File: src/rtl/nibble_adder_seq.sv
// nibble_adder_seq: adder/subtractor that processes one 4-bit nibble per clock,
// LSB nibble first, with a one-cycle done pulse after the last nibble.
module nibble_adder_seq #(
    parameter int WIDTH = 16
) (
    input  logic             clk,
    input  logic             rst,
    input  logic             start,
    input  logic             sub,
    input  logic [WIDTH-1:0] a,
    input  logic [WIDTH-1:0] b,
    output logic             busy,
    output logic             done,
    output logic [WIDTH-1:0] sum,
    output logic             cout,
    output logic             ovf,
    output logic             zero
);
    localparam int N  = WIDTH / 4;
    localparam int IW = $clog2(N);
    typedef enum logic [1:0] {IDLE, RUN, DONE} state_t;
    state_t           state, state_n;
    logic [IW-1:0]    idx;
    logic             carry, last;
    logic [WIDTH-1:0] aop, bop, a_sh, b_sh, mask, sum_n;
    logic [IW+1:0]    sh;
    logic [4:0]       slice;
    always_ff @(posedge clk or posedge rst)
        if (rst) state <= IDLE;
        else     state <= state_n;
    always_comb begin
        state_n = state == IDLE ? (start ? RUN : IDLE)
                : state == RUN  ? (last ? DONE : RUN)
                : IDLE;
    end
    assign busy  = state == RUN;
    assign done  = state == DONE;
    assign last  = idx == IW'(N - 1);
    assign sh    = {idx, 2'b00};
    assign a_sh  = aop >> sh;
    assign b_sh  = bop >> sh;
    assign slice = {1'b0, a_sh[3:0]} + {1'b0, b_sh[3:0]} + {4'b0, carry};
    assign mask  = {{(WIDTH-4){1'b0}}, 4'hF} << sh;
    // only the current nibble of sum is replaced; the rest holds
    assign sum_n = (sum & ~mask) | ({{(WIDTH-4){1'b0}}, slice[3:0]} << sh);
    always_ff @(posedge clk or posedge rst) begin
        if (rst) begin
            idx   <= '0;
            carry <= 1'b0;
            aop   <= '0;
            bop   <= '0;
            sum   <= '0;
            cout  <= 1'b0;
            ovf   <= 1'b0;
            zero  <= 1'b0;
        end else if (state == IDLE && start) begin
            aop   <= a;
            bop   <= sub ? ~b : b;
            carry <= sub;
            idx   <= '0;
        end else if (state == RUN) begin
            sum   <= sum_n;
            carry <= slice[4];
            idx   <= idx + IW'(1);
            if (last) begin
                cout <= slice[4];
                ovf  <= (aop[WIDTH-1] == bop[WIDTH-1]) && (sum_n[WIDTH-1] != aop[WIDTH-1]);
                zero <= sum_n == '0;
            end
        end
    end
endmodule

File: config.mk
export PLATFORM = ihp-sg13g2
export DESIGN_NAME = nibble_adder_seq
export DESIGN_NICKNAME = d
export VERILOG_FILES = /design/src/rtl/nibble_adder_seq.sv
export SDC_FILE = /design/constraint.sdc
export NUM_CORES = 1
export LEC_CHECK = 0
export BUFFER_PORTS_ARGS = -buffer_cell sg13g2_buf_2
export CAP_MARGIN = 20
export CORE_MARGIN = 24
export CORE_UTILIZATION = 50
export CTS_BUF_LIST = sg13g2_buf_16
export DETAILED_ROUTE_END_ITERATION = 16
export PLACE_DENSITY = 0.81
export SYNTH_ARGS = -nofsm -noshare
export SYNTH_HDL_FRONTEND = slang
export SYNTH_SLANG_ARGS = --single-unit
File: constraint.sdc
create_clock -name clk -period 1.9 [get_ports clk]
set_input_delay 0.19 -clock clk [delete_from_list [all_inputs] [get_ports clk]]
set_output_delay 0.19 -clock clk [all_outputs]
set_load 0.02 [all_outputs]
Word-level counts from Yosys, hierarchy flattened
Index checks and enable logic that the tools add are counted.
- register bits after elaboration: 56
- word-level logic and storage cells: 42
- add/subtract/negate cells: 3
- eq/ne operators: 5
- shift-type cells: 4
- multiplexer cells: 9
- bitwise operators: 5
- reductions and logical operators: 7
- operator list (kind ; count):
    $not A16 Y16 ; 2
    $shr A16 B4 Y4 ; 2
    $and A16 B16 Y16 ; 1
    $logic_not A16 Y1 ; 1
    $mux W16 ; 1
    $or A16 B16 Y16 ; 1
    $shl A4 B4 Y16 ; 1
    $shl A4 B4 Y16 const A ; 1
    $mux W2 ; 5
    $add A4 B4 Y5 ; 1
    $add A5 B1 Y5 ; 1
    $eq A2 B2 Y1 const B ; 2
    $mux W1 ; 3
    $reduce_and A3 Y1 ; 1
    $add A2 B1 Y2 const B ; 1
    $eq A2 B1 Y1 const B ; 1
    $logic_and A1 B1 Y1 ; 2
    $logic_not A2 Y1 ; 1
    $reduce_and A2 Y1 ; 1
    $reduce_bool A2 Y1 ; 1
    $eq A1 B1 Y1 ; 1
    $ne A1 B1 Y1 ; 1
    $not A1 Y1 ; 1

Depth between registers and ports, before layout
Gate-level depths: netlist (run 1).
- depth in word-level cells: 7
- depth in mapped cells: 9
- gate-level depth less buffers: 8

Least setup slack after synthesis (run 1)
OpenSTA, ideal clock, no wires.
- path type: flip-flop to flip-flop
- start point: register idx[0]
- end point: register ovf
- data arrival time: 1.285 ns
- required time: 1.772 ns
- path slack: 0.487 ns
- cell stages (with the launch flop): 9
- period minus slack after synthesis: 1.413 ns
- cells stage by stage: dfrbpq_1 > buf_16 > mux4_1 > xor2_1 > nor2_1 > a21oi_1 > nand3b_1 > mux2_1 > a21oi_2
- longest elaborated chain between the ends: 7
- elaborated cells between the ends (all ways): 13
- those cells by class: add/sub: 2; eq/ne: 2; shift: 4; bitwise: 3; reduce/logical: 2
- RTL lines (what ; line ; text):
    from (decl) ; 23 ; logic [IW-1:0] idx;
    from (signal assigned) ; 64 ; idx <= idx + IW'(1);
    $shr A16 B4 Y4 (on tied branches) ; 40, 41 ;
    $add A4 B4 Y5 ; 42 ; assign slice = {1'b0, a_sh[3:0]} + {1'b0, b_sh[3:0]} + {4'b0, carry};
    $add A5 B1 Y5 ; 42 ;
    $shl A4 B4 Y16 ; 45 ; assign sum_n = (sum & ~mask) | ({{(WIDTH-4){1'b0}}, slice[3:0]} << sh);
    $or A16 B16 Y16 ; 45 ;
    $ne A1 B1 Y1 ; 67 ; ovf <= (aop[WIDTH-1] == bop[WIDTH-1]) && (sum_n[WIDTH-1] != aop[WIDTH-1]);
    $logic_and A1 B1 Y1 ; 67 ;
    to (signal assigned) ; 67 ;
    to (decl) ; 16 ; output logic ovf,
Parallel ways exist; a longest one is shown, timed or not.
A chain may end at the register's enable or synchronous reset.

Worst setup path in the final report (run 1)
- start point: register idx[1]
- end point: register ovf
Same word-level chain as after synthesis.

==> results.cfg, run 1 <==
[setup_path]
critPathMaxStageDelay_ns = 0.33
crit_start = idx[1]$_DFFE_PP0P_
worstSetupPathType = reg -> reg
cp_cell_sequence = buf_1 -> mux4_1 -> xor2_1 -> nor2_1 -> a21oi_1 -> nand3b_1 -> mux2_1 -> a21oi_2
required_ns = 1.94
slowest_stage = dfrbpq_1
worstPathArrival_ns = 1.77
r2r_start = idx[1]$_DFFE_PP0P_
start_kind = flip-flop
crit_fanout = 7
cp-end-kind = flip-flop
ff2ff_setup_slack_ns = 0.17

[sta]
drv_fanout = 0
fin_crit_ns = 1.727
worstMarginPinSlew_ns = 0.3034
slew_viol_final = 0
clock_skew_ns = 0.003615
slew_headroom_pct = 87.90
finalCritPeriodShare_pct = 90.87
setup_tns_ns = 0
rsz0062_at_grt = no
finalSetupViolCount = 0
fmax_ghz = 0.5792
finalHoldViolCount = 0

[clock_tree]
cts_resized = 0
cts_tree = done
cts_num_sinks = 56
cts_max_level = 3
clk_latency_ns = 0.16
clk_path_buf_depth = 2
cts_setup_buffers = 0
clk_pin_slew_ns = 0.02
cts_buffers = 9
cts_hold_buf = 0
ctsRootBufferMaster = buf_16

[floorplan]
taps = 0
initial_core_util_pct = 51.30
rows = 26
die_w_microns = 148.8
die-area_sq_mm = 0.02215
die_y_microns = 148.8
core_area_sq_mm = 0.009907
ios = 57

[yosys]
yosys_warnings = 1
syn_area_per_cell_sq_um = 20.91
synth_area_leader_cell = dfrbpq_1
synth.area.top_cells = dfrbpq_1 (54%), mux2_1 (12%), mux4_1 (6.0%)
synthMostInstantiatedCell = dfrbpq_1
ys_seq_area_share_pct = 53.98
postSynthRegisterBits = 56
synth_cells = 243
syn-cell-area_sq_mm = 0.005082
ys_types = 25
synth_commonest_cells = dfrbpq_1 (56), mux2_1 (35), nor2_1 (32)
synth_ff_type = dfrbpq_1
synth_top_area_share_pct = 53.98
synth_fp_nets = 279

[layout]
drive_above_1_share_pct = 21.12
num-fill-cells = 505
finish.net_count = 360
antenna_cells = 0
syn2layout_area_growth_pct = 19.24

[grt]
grt_use_metal4_pct = 0
grt_start_max_net_pins = 9
grt-ovfl-total = 0
metal3_usage_pct = 9.965
antenna_found_initial = 0
grt_pass1_wl_microns = 14290
grt_use_total_pct = 5.921
grt-busiest-layer = Metal2
grt_pass1_vias = 2157
use_metal2_pct = 14.16

[detailed_routing]
drtIter0Drc = 60
final_antenna_net_count = 0
wire_per_inst_microns = 28.68
via_count = 1942
wl_microns = 9236
drc = 0
viasPerCell = 6.031
dr.pass1.iters = 6

[placement]
dp_hpwl_microns = 7406
portBuffers = 56
gp_congestion = 0.5289

[flow_run]
drv_cap = 0

[run_status]
status = completed

[hold_path]
min-delay-path-class = in -> reg
hp-start = a[6]
worst max-delay path: cells and delay by family, from the launching register on:
kind | cells | cell delay [ns]
flops | 1 | 0.33
compound gates | 2 | 0.15
xor+xnor | 1 | 0.25
mux | 2 | 0.38
simple gates | 2 | 0.32
buf+inv | 1 | 0.17
per-stage QoR:
| stage | instances | instance area (sq um) | setup WS [ns] | hold slack, ns | util, % |
|---|---|---|---|---|---|
| floorplan | 243 | 5082 | 0.4871 | 0.2810 | - |
| global placement | 313 | 5652 | 0.2898 | 0.2752 | 57.05 |
| detailed placement | 313 | 5652 | 0.2001 | 0.2792 | 57.05 |
| CTS | 322 | 6060 | 0.1905 | 0.2056 | 61.17 |
| global route | 322 | 6060 | 0.03054 | 0.1972 | 61.17 |
| finish | 322 | 6060 | 0.1734 | 0.2170 | 61.17 |
final cells by class:
| type | instances | area, sq um | share of cell area [%] |
|---|---|---|---|
| multi-input cells | 168 | 2156 | 35.57 |
| repair buffers | 82 | 714.9 | 11.80 |
| clock buffers | 9 | 408.2 | 6.737 |
| inverters | 7 | 38.10 | 0.6287 |
| flip-flops and latches | 56 | 2743 | 45.27 |
worst paths after layout:
path                                            end  cells past startpoint
worst max register to register      ovf$_DFFE_PP0P_                      8
worst min register to register     cout$_DFFE_PP0P_                      2
max in group asynchronous        bop[5]$_DFFE_PP0P_                      4
worst max-delay path                ovf$_DFFE_PP0P_                      8
min in group asynchronous       sum[10]$_DFFE_PP0P_                      2
worst min-delay path             aop[6]$_DFFE_PP0P_                      2
flip-flops by register name (all words and copies together) (netlist names):
register  flops
bop          16
carry         1
aop          16
state         2
zero          1
idx           2
cout          1
sum          16
ovf           1
placed cells by master (no fill, tap or decap), drive strengths merged:
master | netlist | layout
or2 | 4 | 4
nor4 | 2 | 2
nand3b | 3 | 3
xnor2 | 21 | 21
nand2 | 9 | 9
nand3 | 2 | 2
nor3 | 2 | 2
a22oi | 2 | 2
a21oi | 27 | 27
dfrbpq | 56 | 56
inv | 7 | 7
and2 | 3 | 3
nand2b | 4 | 4
a21o | 1 | 1
o21ai | 10 | 10
nor2 | 32 | 32
mux2 | 35 | 35
or3 | 1 | 1
mux4 | 8 | 8
xor2 | 2 | 2
buf | 12 | 91
logic make-up after synthesis:
logic type	count (synthesis)	share of synthesized area (%)
xor gates and xnor gates	23	6.569
buffers and inverters	19	3.606
AOI/OAI and AO/OA	40	7.389
DFF	56	53.98
and+or+nand+nor	62	9.961
muxes	43	18.49
metal layers:
| metal | part of all wire, % | vias up | wire length [microns] |
|---|---|---|---|
| Metal4 | 2.3 | 0 | 208 |
| Metal5 | 0 | - | 0 |
| Metal3 | 48 | 26 | 4393 |
| Metal2 | 50 | 860 | 4634 |
| Metal1 | - | 1056 | - |
Power of run 1 is left out: the tool's default activity adds up to more than one toggle a clock period on the data nets, which glitch-free logic cannot reach.
==> run 2, diff against run 1 <==
ABC_AREA = 1   (was not set)
==> results.cfg, run 2 <==
[detailed_routing]
drc = 0
drtIter0Drc = 149
wire_per_inst_microns = 24.48
dr.pass1.iters = 4
via_count = 2253
wl_microns = 9500
final_antenna_net_count = 0
viasPerCell = 5.807

[placement]
place_area_sq_mm = 0.005688
portBuffers = 56
gp_congestion = 0.5082
dp_hpwl_microns = 7802

[floorplan]
die-area_sq_mm = 0.02224
die_w_microns = 149.1
taps = 0
initial_core_util_pct = 51.61
rows = 26
core_area_sq_mm = 0.009907
ios = 57
die_y_microns = 149.1

[setup_path]
cp-end-kind = flip-flop
required_ns = 1.95
worstPathArrival_ns = 1.78
crit_fanout = 7
r2r_start = idx[0]$_DFFE_PP0P_
reg2reg_to = zero$_DFFE_PP0P_
start_kind = flip-flop
r2r_cells = 16
ff2ff_setup_slack_ns = 0.17
worstSetupPathType = reg -> reg

[clock_tree]
ctsRootBufferMaster = buf_16
cts_tree = done
cts_buffers = 9
cts_setup_buffers = 0
cts_resized = 0
cts_max_level = 3
cts_hold_buf = 0
clk_pin_slew_ns = 0.02
clk_latency_ns = 0.16
cts_num_sinks = 56
clk_path_buf_depth = 2

[sta]
fin_crit_ns = 1.732
slew_headroom_pct = 87.90
rsz0062_at_grt = no
setup_tns_ns = 0
finalHoldViolCount = 0
slew_viol_final = 0
finalSetupViolCount = 0
drv_fanout = 0
fmax_ghz = 0.5774
finalCritPeriodShare_pct = 91.15
worstMarginPinSlew_ns = 0.3035
clock_skew_ns = 0.002683

[yosys]
syn-cell-area_sq_mm = 0.005113
synth_ff_type = dfrbpq_1
synth_area_leader_cell = dfrbpq_1
synth_fp_nets = 346
synth_commonest_cells = nand2_1 (72), dfrbpq_1 (56), o21ai_1 (36)
synthMostInstantiatedCell = nand2_1
synth_cells = 310
synth.area.top_cells = dfrbpq_1 (54%), nand2_1 (10%), o21ai_1 (6.4%)
syn_area_per_cell_sq_um = 16.49
ys_types = 24
synth_top_area_share_pct = 53.66
ys_seq_area_share_pct = 53.66
yosys_warnings = 1
postSynthRegisterBits = 56

[grt]
antenna_found_initial = 0
grt_pass1_vias = 2260
grt_start_max_net_pins = 9
grt_pass1_wl_microns = 14820
grt-ovfl-total = 0
grt_use_total_pct = 6.098

[layout]
antenna_cells = 0
layout_common_cells = nand2_1 (72), buf_2 (57), dfrbpq_1 (56), o21ai_1 (36), buf_1 (24)
top_regs = aop x16, bop x16, sum x16
layout_commonest_cell = nand2_1
finish.net_count = 426
drive_above_1_share_pct = 20.62
syn2layout_area_growth_pct = 19.23
design_area_sq_mm = 0.006096

[pwr]
clock_power_share_pct = 17.9
power_frac_seq_pct = 46.8
power.share.combinational_pct = 35.3
p_sw_mw = 1.776
internal_power_mw = 3.805
peakVddDrop_mv = 10.21
switching_share_pct = 31.81
leakagePower_nw = 274.3
powerDensity_mw_per_mm2 = 915.5

[hold_path]
min_delay_worst_endpoint = aop[5]$_DFFE_PP0P_
min-delay-path-class = in -> reg
hold_depth = 3
hp-start = a[5]

[flow_run]
drv_cap = 0

[run_status]
status = completed
==> run 2: changes by cell type after synthesis, sizes merged, moves of 7 or more <==
| cell | change |
|---|---|
| nand3 | +14 |
| nand2 | +69 |
| a21oi | -12 |
| inv | +12 |
| mux4 | -8 |
| mux2 | -21 |
| nor2 | -7 |
| o21ai | +26 |
==> run 2: power by group through the flow <==
stage	sequential [mW]	combinational, mW	clock (mW)
2_1_floorplan	2.62	1.39	0
3_3_place_gp	2.62	1.92	0
3_5_place_dp	2.63	1.97	0
4_1_cts	2.62	1.98	1.01
5_1_grt	2.67	2.21	1.06
6_report	2.61	1.97	1.00
==> run 2: logic make-up after synthesis <==
family	after synthesis	synth area share [%]
buffers and inverters	32	4.791
AND/OR/NAND/NOR	129	20.02
flip-flops	56	53.66
multiplexers	14	4.968
XOR/XNOR	20	5.678
AO/OA/AOI/OAI	59	10.89
==> run 2: how the worst max path moves through the flow <==
stage | slack, ns | cells after the start | from | endpoint
2_1_floorplan | 0.52 | 1 | rst | aop[0]$_DFFE_PP0P_
3_3_place_gp | 0.24 | 16 | idx[1]$_DFFE_PP0P_ | zero$_DFFE_PP0P_
3_5_place_dp | 0.19 | 16 | idx[1]$_DFFE_PP0P_ | zero$_DFFE_PP0P_
4_1_cts | 0.18 | 16 | idx[1]$_DFFE_PP0P_ | zero$_DFFE_PP0P_
5_1_grt | 0.01 | 16 | idx[0]$_DFFE_PP0P_ | zero$_DFFE_PP0P_
6_report | 0.17 | 16 | idx[0]$_DFFE_PP0P_ | zero$_DFFE_PP0P_
==> run 2: critical path: stages (launching register included) <==
cell and delay (ns):
dfrbpq_1 0.23, buf_1 0.17, nand2_2 0.15, inv_4 0.07
nand2_2 0.05, nand2_2 0.04, nor2_2 0.04, xnor2_1 0.12
o21ai_1 0.18, nand2_2 0.09, nand2_1 0.05, nand2_2 0.06
nand2_2 0.09, a21oi_1 0.08, nor2_1 0.08, nand2_1 0.07
nand2_1 0.03
==> run 2: metrics by stage <==
stage	util [%]	std cells	hold WS [ns]	setup slack, ns	power [mW]
6_report	61.54	388	0.2134	0.1681	5.581
4_1_cts	61.54	388	0.1985	0.1808	5.612
5_1_grt	61.54	388	0.2045	0.01229	5.934
2_1_floorplan	-	310	0.2646	0.5207	4.010
3_3_place_gp	57.42	379	0.2777	0.2420	4.539
3_5_place_dp	57.42	379	0.2834	0.1858	4.596
==> run 2: final cells by class <==
type                       count  area [sq um]
clock buffer                   9         408.2
sequential                    56          2743
multi-input combinational    222          2125
inverter                      19         114.3
timing repair buffer          82         705.8
fill                         537          3810
==> run 2: per-layer routing <==
| metal | global-route usage, % | wire [microns] | vias up |
|---|---|---|---|
| Metal4 | 0 | 279 | 0 |
| Metal1 | - | - | 1224 |
| Metal3 | 8.729 | 3819 | 56 |
| Metal5 | 0 | 0 | - |
| Metal2 | 16.57 | 5402 | 973 |
Power figures use the tool's default switching activity.
==> run 3, diff against run 2 <==
BUFFER_PORTS_ARGS = not set   (was -buffer_cell sg13g2_buf_2)
DONT_BUFFER_PORTS = 1   (was not set)
PLACE_DENSITY = 0.75   (was 0.81)
==> results.cfg, run 3 (synthesis results as in run 2) <==
[run_status]
status = completed

[layout]
layoutNonFillerInstCount = 336
syn2layout_area_growth_pct = 9.723
design_area_sq_mm = 0.005610
top_regs = aop x16, bop x16, sum x16
num-fill-cells = 522
finish.net_count = 374
antenna_cells = 0
drive_above_1_share_pct = 6.845
layout_common_cells = nand2_1 (72), dfrbpq_1 (56), o21ai_1 (36), buf_1 (29), nor2_1 (21)
layout_commonest_cell = nand2_1

[grt]
metal3_usage_pct = 9.146
grt-ovfl-total = 0
grt_pass1_vias = 2160
grt_use_total_pct = 6.047
grt-busiest-layer = Metal2
grt_pass1_wl_microns = 14550
grt_use_metal4_pct = 0.2095
antenna_found_initial = 0
use_metal2_pct = 15.59
grt_start_max_net_pins = 18

[setup_path]
reg2reg_to = ovf$_DFFE_PP0P_
start_kind = flip-flop
r2r_start = idx[1]$_DFFE_PP0P_
slowest_stage = dfrbpq_1
crit_fanout = 6
worstSetupPathType = reg -> reg
cp-end-kind = flip-flop
ff2ff_setup_slack_ns = 0.19
r2r_cells = 14
critPathMaxStageDelay_ns = 0.25
worstPathArrival_ns = 1.76
cp_cell_sequence = buf_1 -> nand2_2 -> o21ai_1 -> nor2_1 -> xnor2_1 -> o21ai_1 -> nand2_2 -> nand2_1 -> nand2_2 -> nand3_1 -> nand2_1 -> nand2_1 -> nand3_1 -> nand2_1
required_ns = 1.94
crit_top_cell = nand2_1

[hold_path]
min-delay-path-class = in -> reg
hp-start = a[13]
min_delay_worst_endpoint = aop[13]$_DFFE_PP0P_
hold_depth = 2

[placement]
placedCellCount = 324
dp_hpwl_microns = 7633
portBuffers = 0
pre_cts_ws_ns = 0.1799
place_area_sq_mm = 0.005180
gp_congestion = 0.5236

[floorplan]
initial_core_util_pct = 51.61
core_area_sq_mm = 0.009907
die-area_sq_mm = 0.02224
die_w_microns = 149.1
taps = 0
rows = 26
ios = 57
die_y_microns = 149.1

[detailed_routing]
final_antenna_net_count = 0
viasPerCell = 6.280
wl_microns = 9377
drc = 0
drtIter0Drc = 110
dr.pass1.iters = 4
via_count = 2110
wire_per_inst_microns = 27.91

[clock_tree]
cts_buffers = 9
ctsRootBufferMaster = buf_16
clk_path_buf_depth = 2
clk_pin_slew_ns = 0.02
clk_latency_ns = 0.16
cts_tree = done
cts_max_level = 3
cts_num_sinks = 56

[sta]
drv_fanout = 0
rsz0062_at_grt = no
fin_ws_ns = 0.1866
finalHoldViolCount = 0
slew_headroom_pct = 90.74
setup_tns_ns = 0
finalCritPeriodShare_pct = 90.18
clock_skew_ns = 0.001803
worstMarginPinSlew_ns = 0.2321
fin_crit_ns = 1.713
finalSetupViolCount = 0
fmax_ghz = 0.5836
slew_viol_final = 0

[flow_run]
drv_cap = 0
run 3: changes by cell type in the layout (fill, tap and decap cells not counted), sizes merged:
cell / before / now
buf: 91 / 39
run 3: layer usage:
layer / up-vias / wire (microns) / share of wire [%]
Metal4: 0 / 329 / 3.5
Metal3: 42 / 4085 / 44
Metal2: 947 / 4962 / 53
Metal1: 1121 / - / -
Metal5: - / 0 / 0
run 3: final cells by class:
cell class,instances,area (sq um),area share (%)
repair buffers,30,219.5,3.913
flip-flops and latches,56,2743,48.90
inverters,19,114.3,2.038
multi-input cells,222,2125,37.87
clock buffers,9,408.2,7.277
run 3: worst max path at each step:
| stage | startpoint | endpoint | slack, ns | cells after the start |
|---|---|---|---|---|
| 2_1_floorplan | rst | aop[0]$_DFFE_PP0P_ | 0.52 | 1 |
| 3_3_place_gp | idx[1]$_DFFE_PP0P_ | zero$_DFFE_PP0P_ | 0.26 | 16 |
| 3_5_place_dp | idx[1]$_DFFE_PP0P_ | zero$_DFFE_PP0P_ | 0.18 | 13 |
| 4_1_cts | idx[1]$_DFFE_PP0P_ | zero$_DFFE_PP0P_ | 0.18 | 13 |
| 5_1_grt | idx[0]$_DFFE_PP0P_ | zero$_DFFE_PP0P_ | 0.03 | 14 |
| 6_report | idx[1]$_DFFE_PP0P_ | ovf$_DFFE_PP0P_ | 0.19 | 14 |
run 3: critical path: cells and delay by family (launching register included):
kind,cells,cell delay (ns)
xor+xnor,1,0.12
flops,1,0.25
buf+inv,1,0.16
compound gates,2,0.28
simple gates,10,0.77
run 3: through the flow:
step                hold WS [ns]  utilization (%)
finish                    0.1494            56.63
global route              0.1417            56.63
CTS                       0.1412            56.41
detailed placement        0.2816            52.29
global placement          0.2823            52.29
floorplan                 0.2646                -
run 3: repair_timing:
item | 4_1_cts | 5_1_grt
endpoints found under the hold margin | 0 | 0
resized for setup | 0 | 0
setup buffers | 0 | 3
setup endpoints to repair | 0 | 1
hold buffers | 0 | 0
Power of run 3 is left out for the same reason.
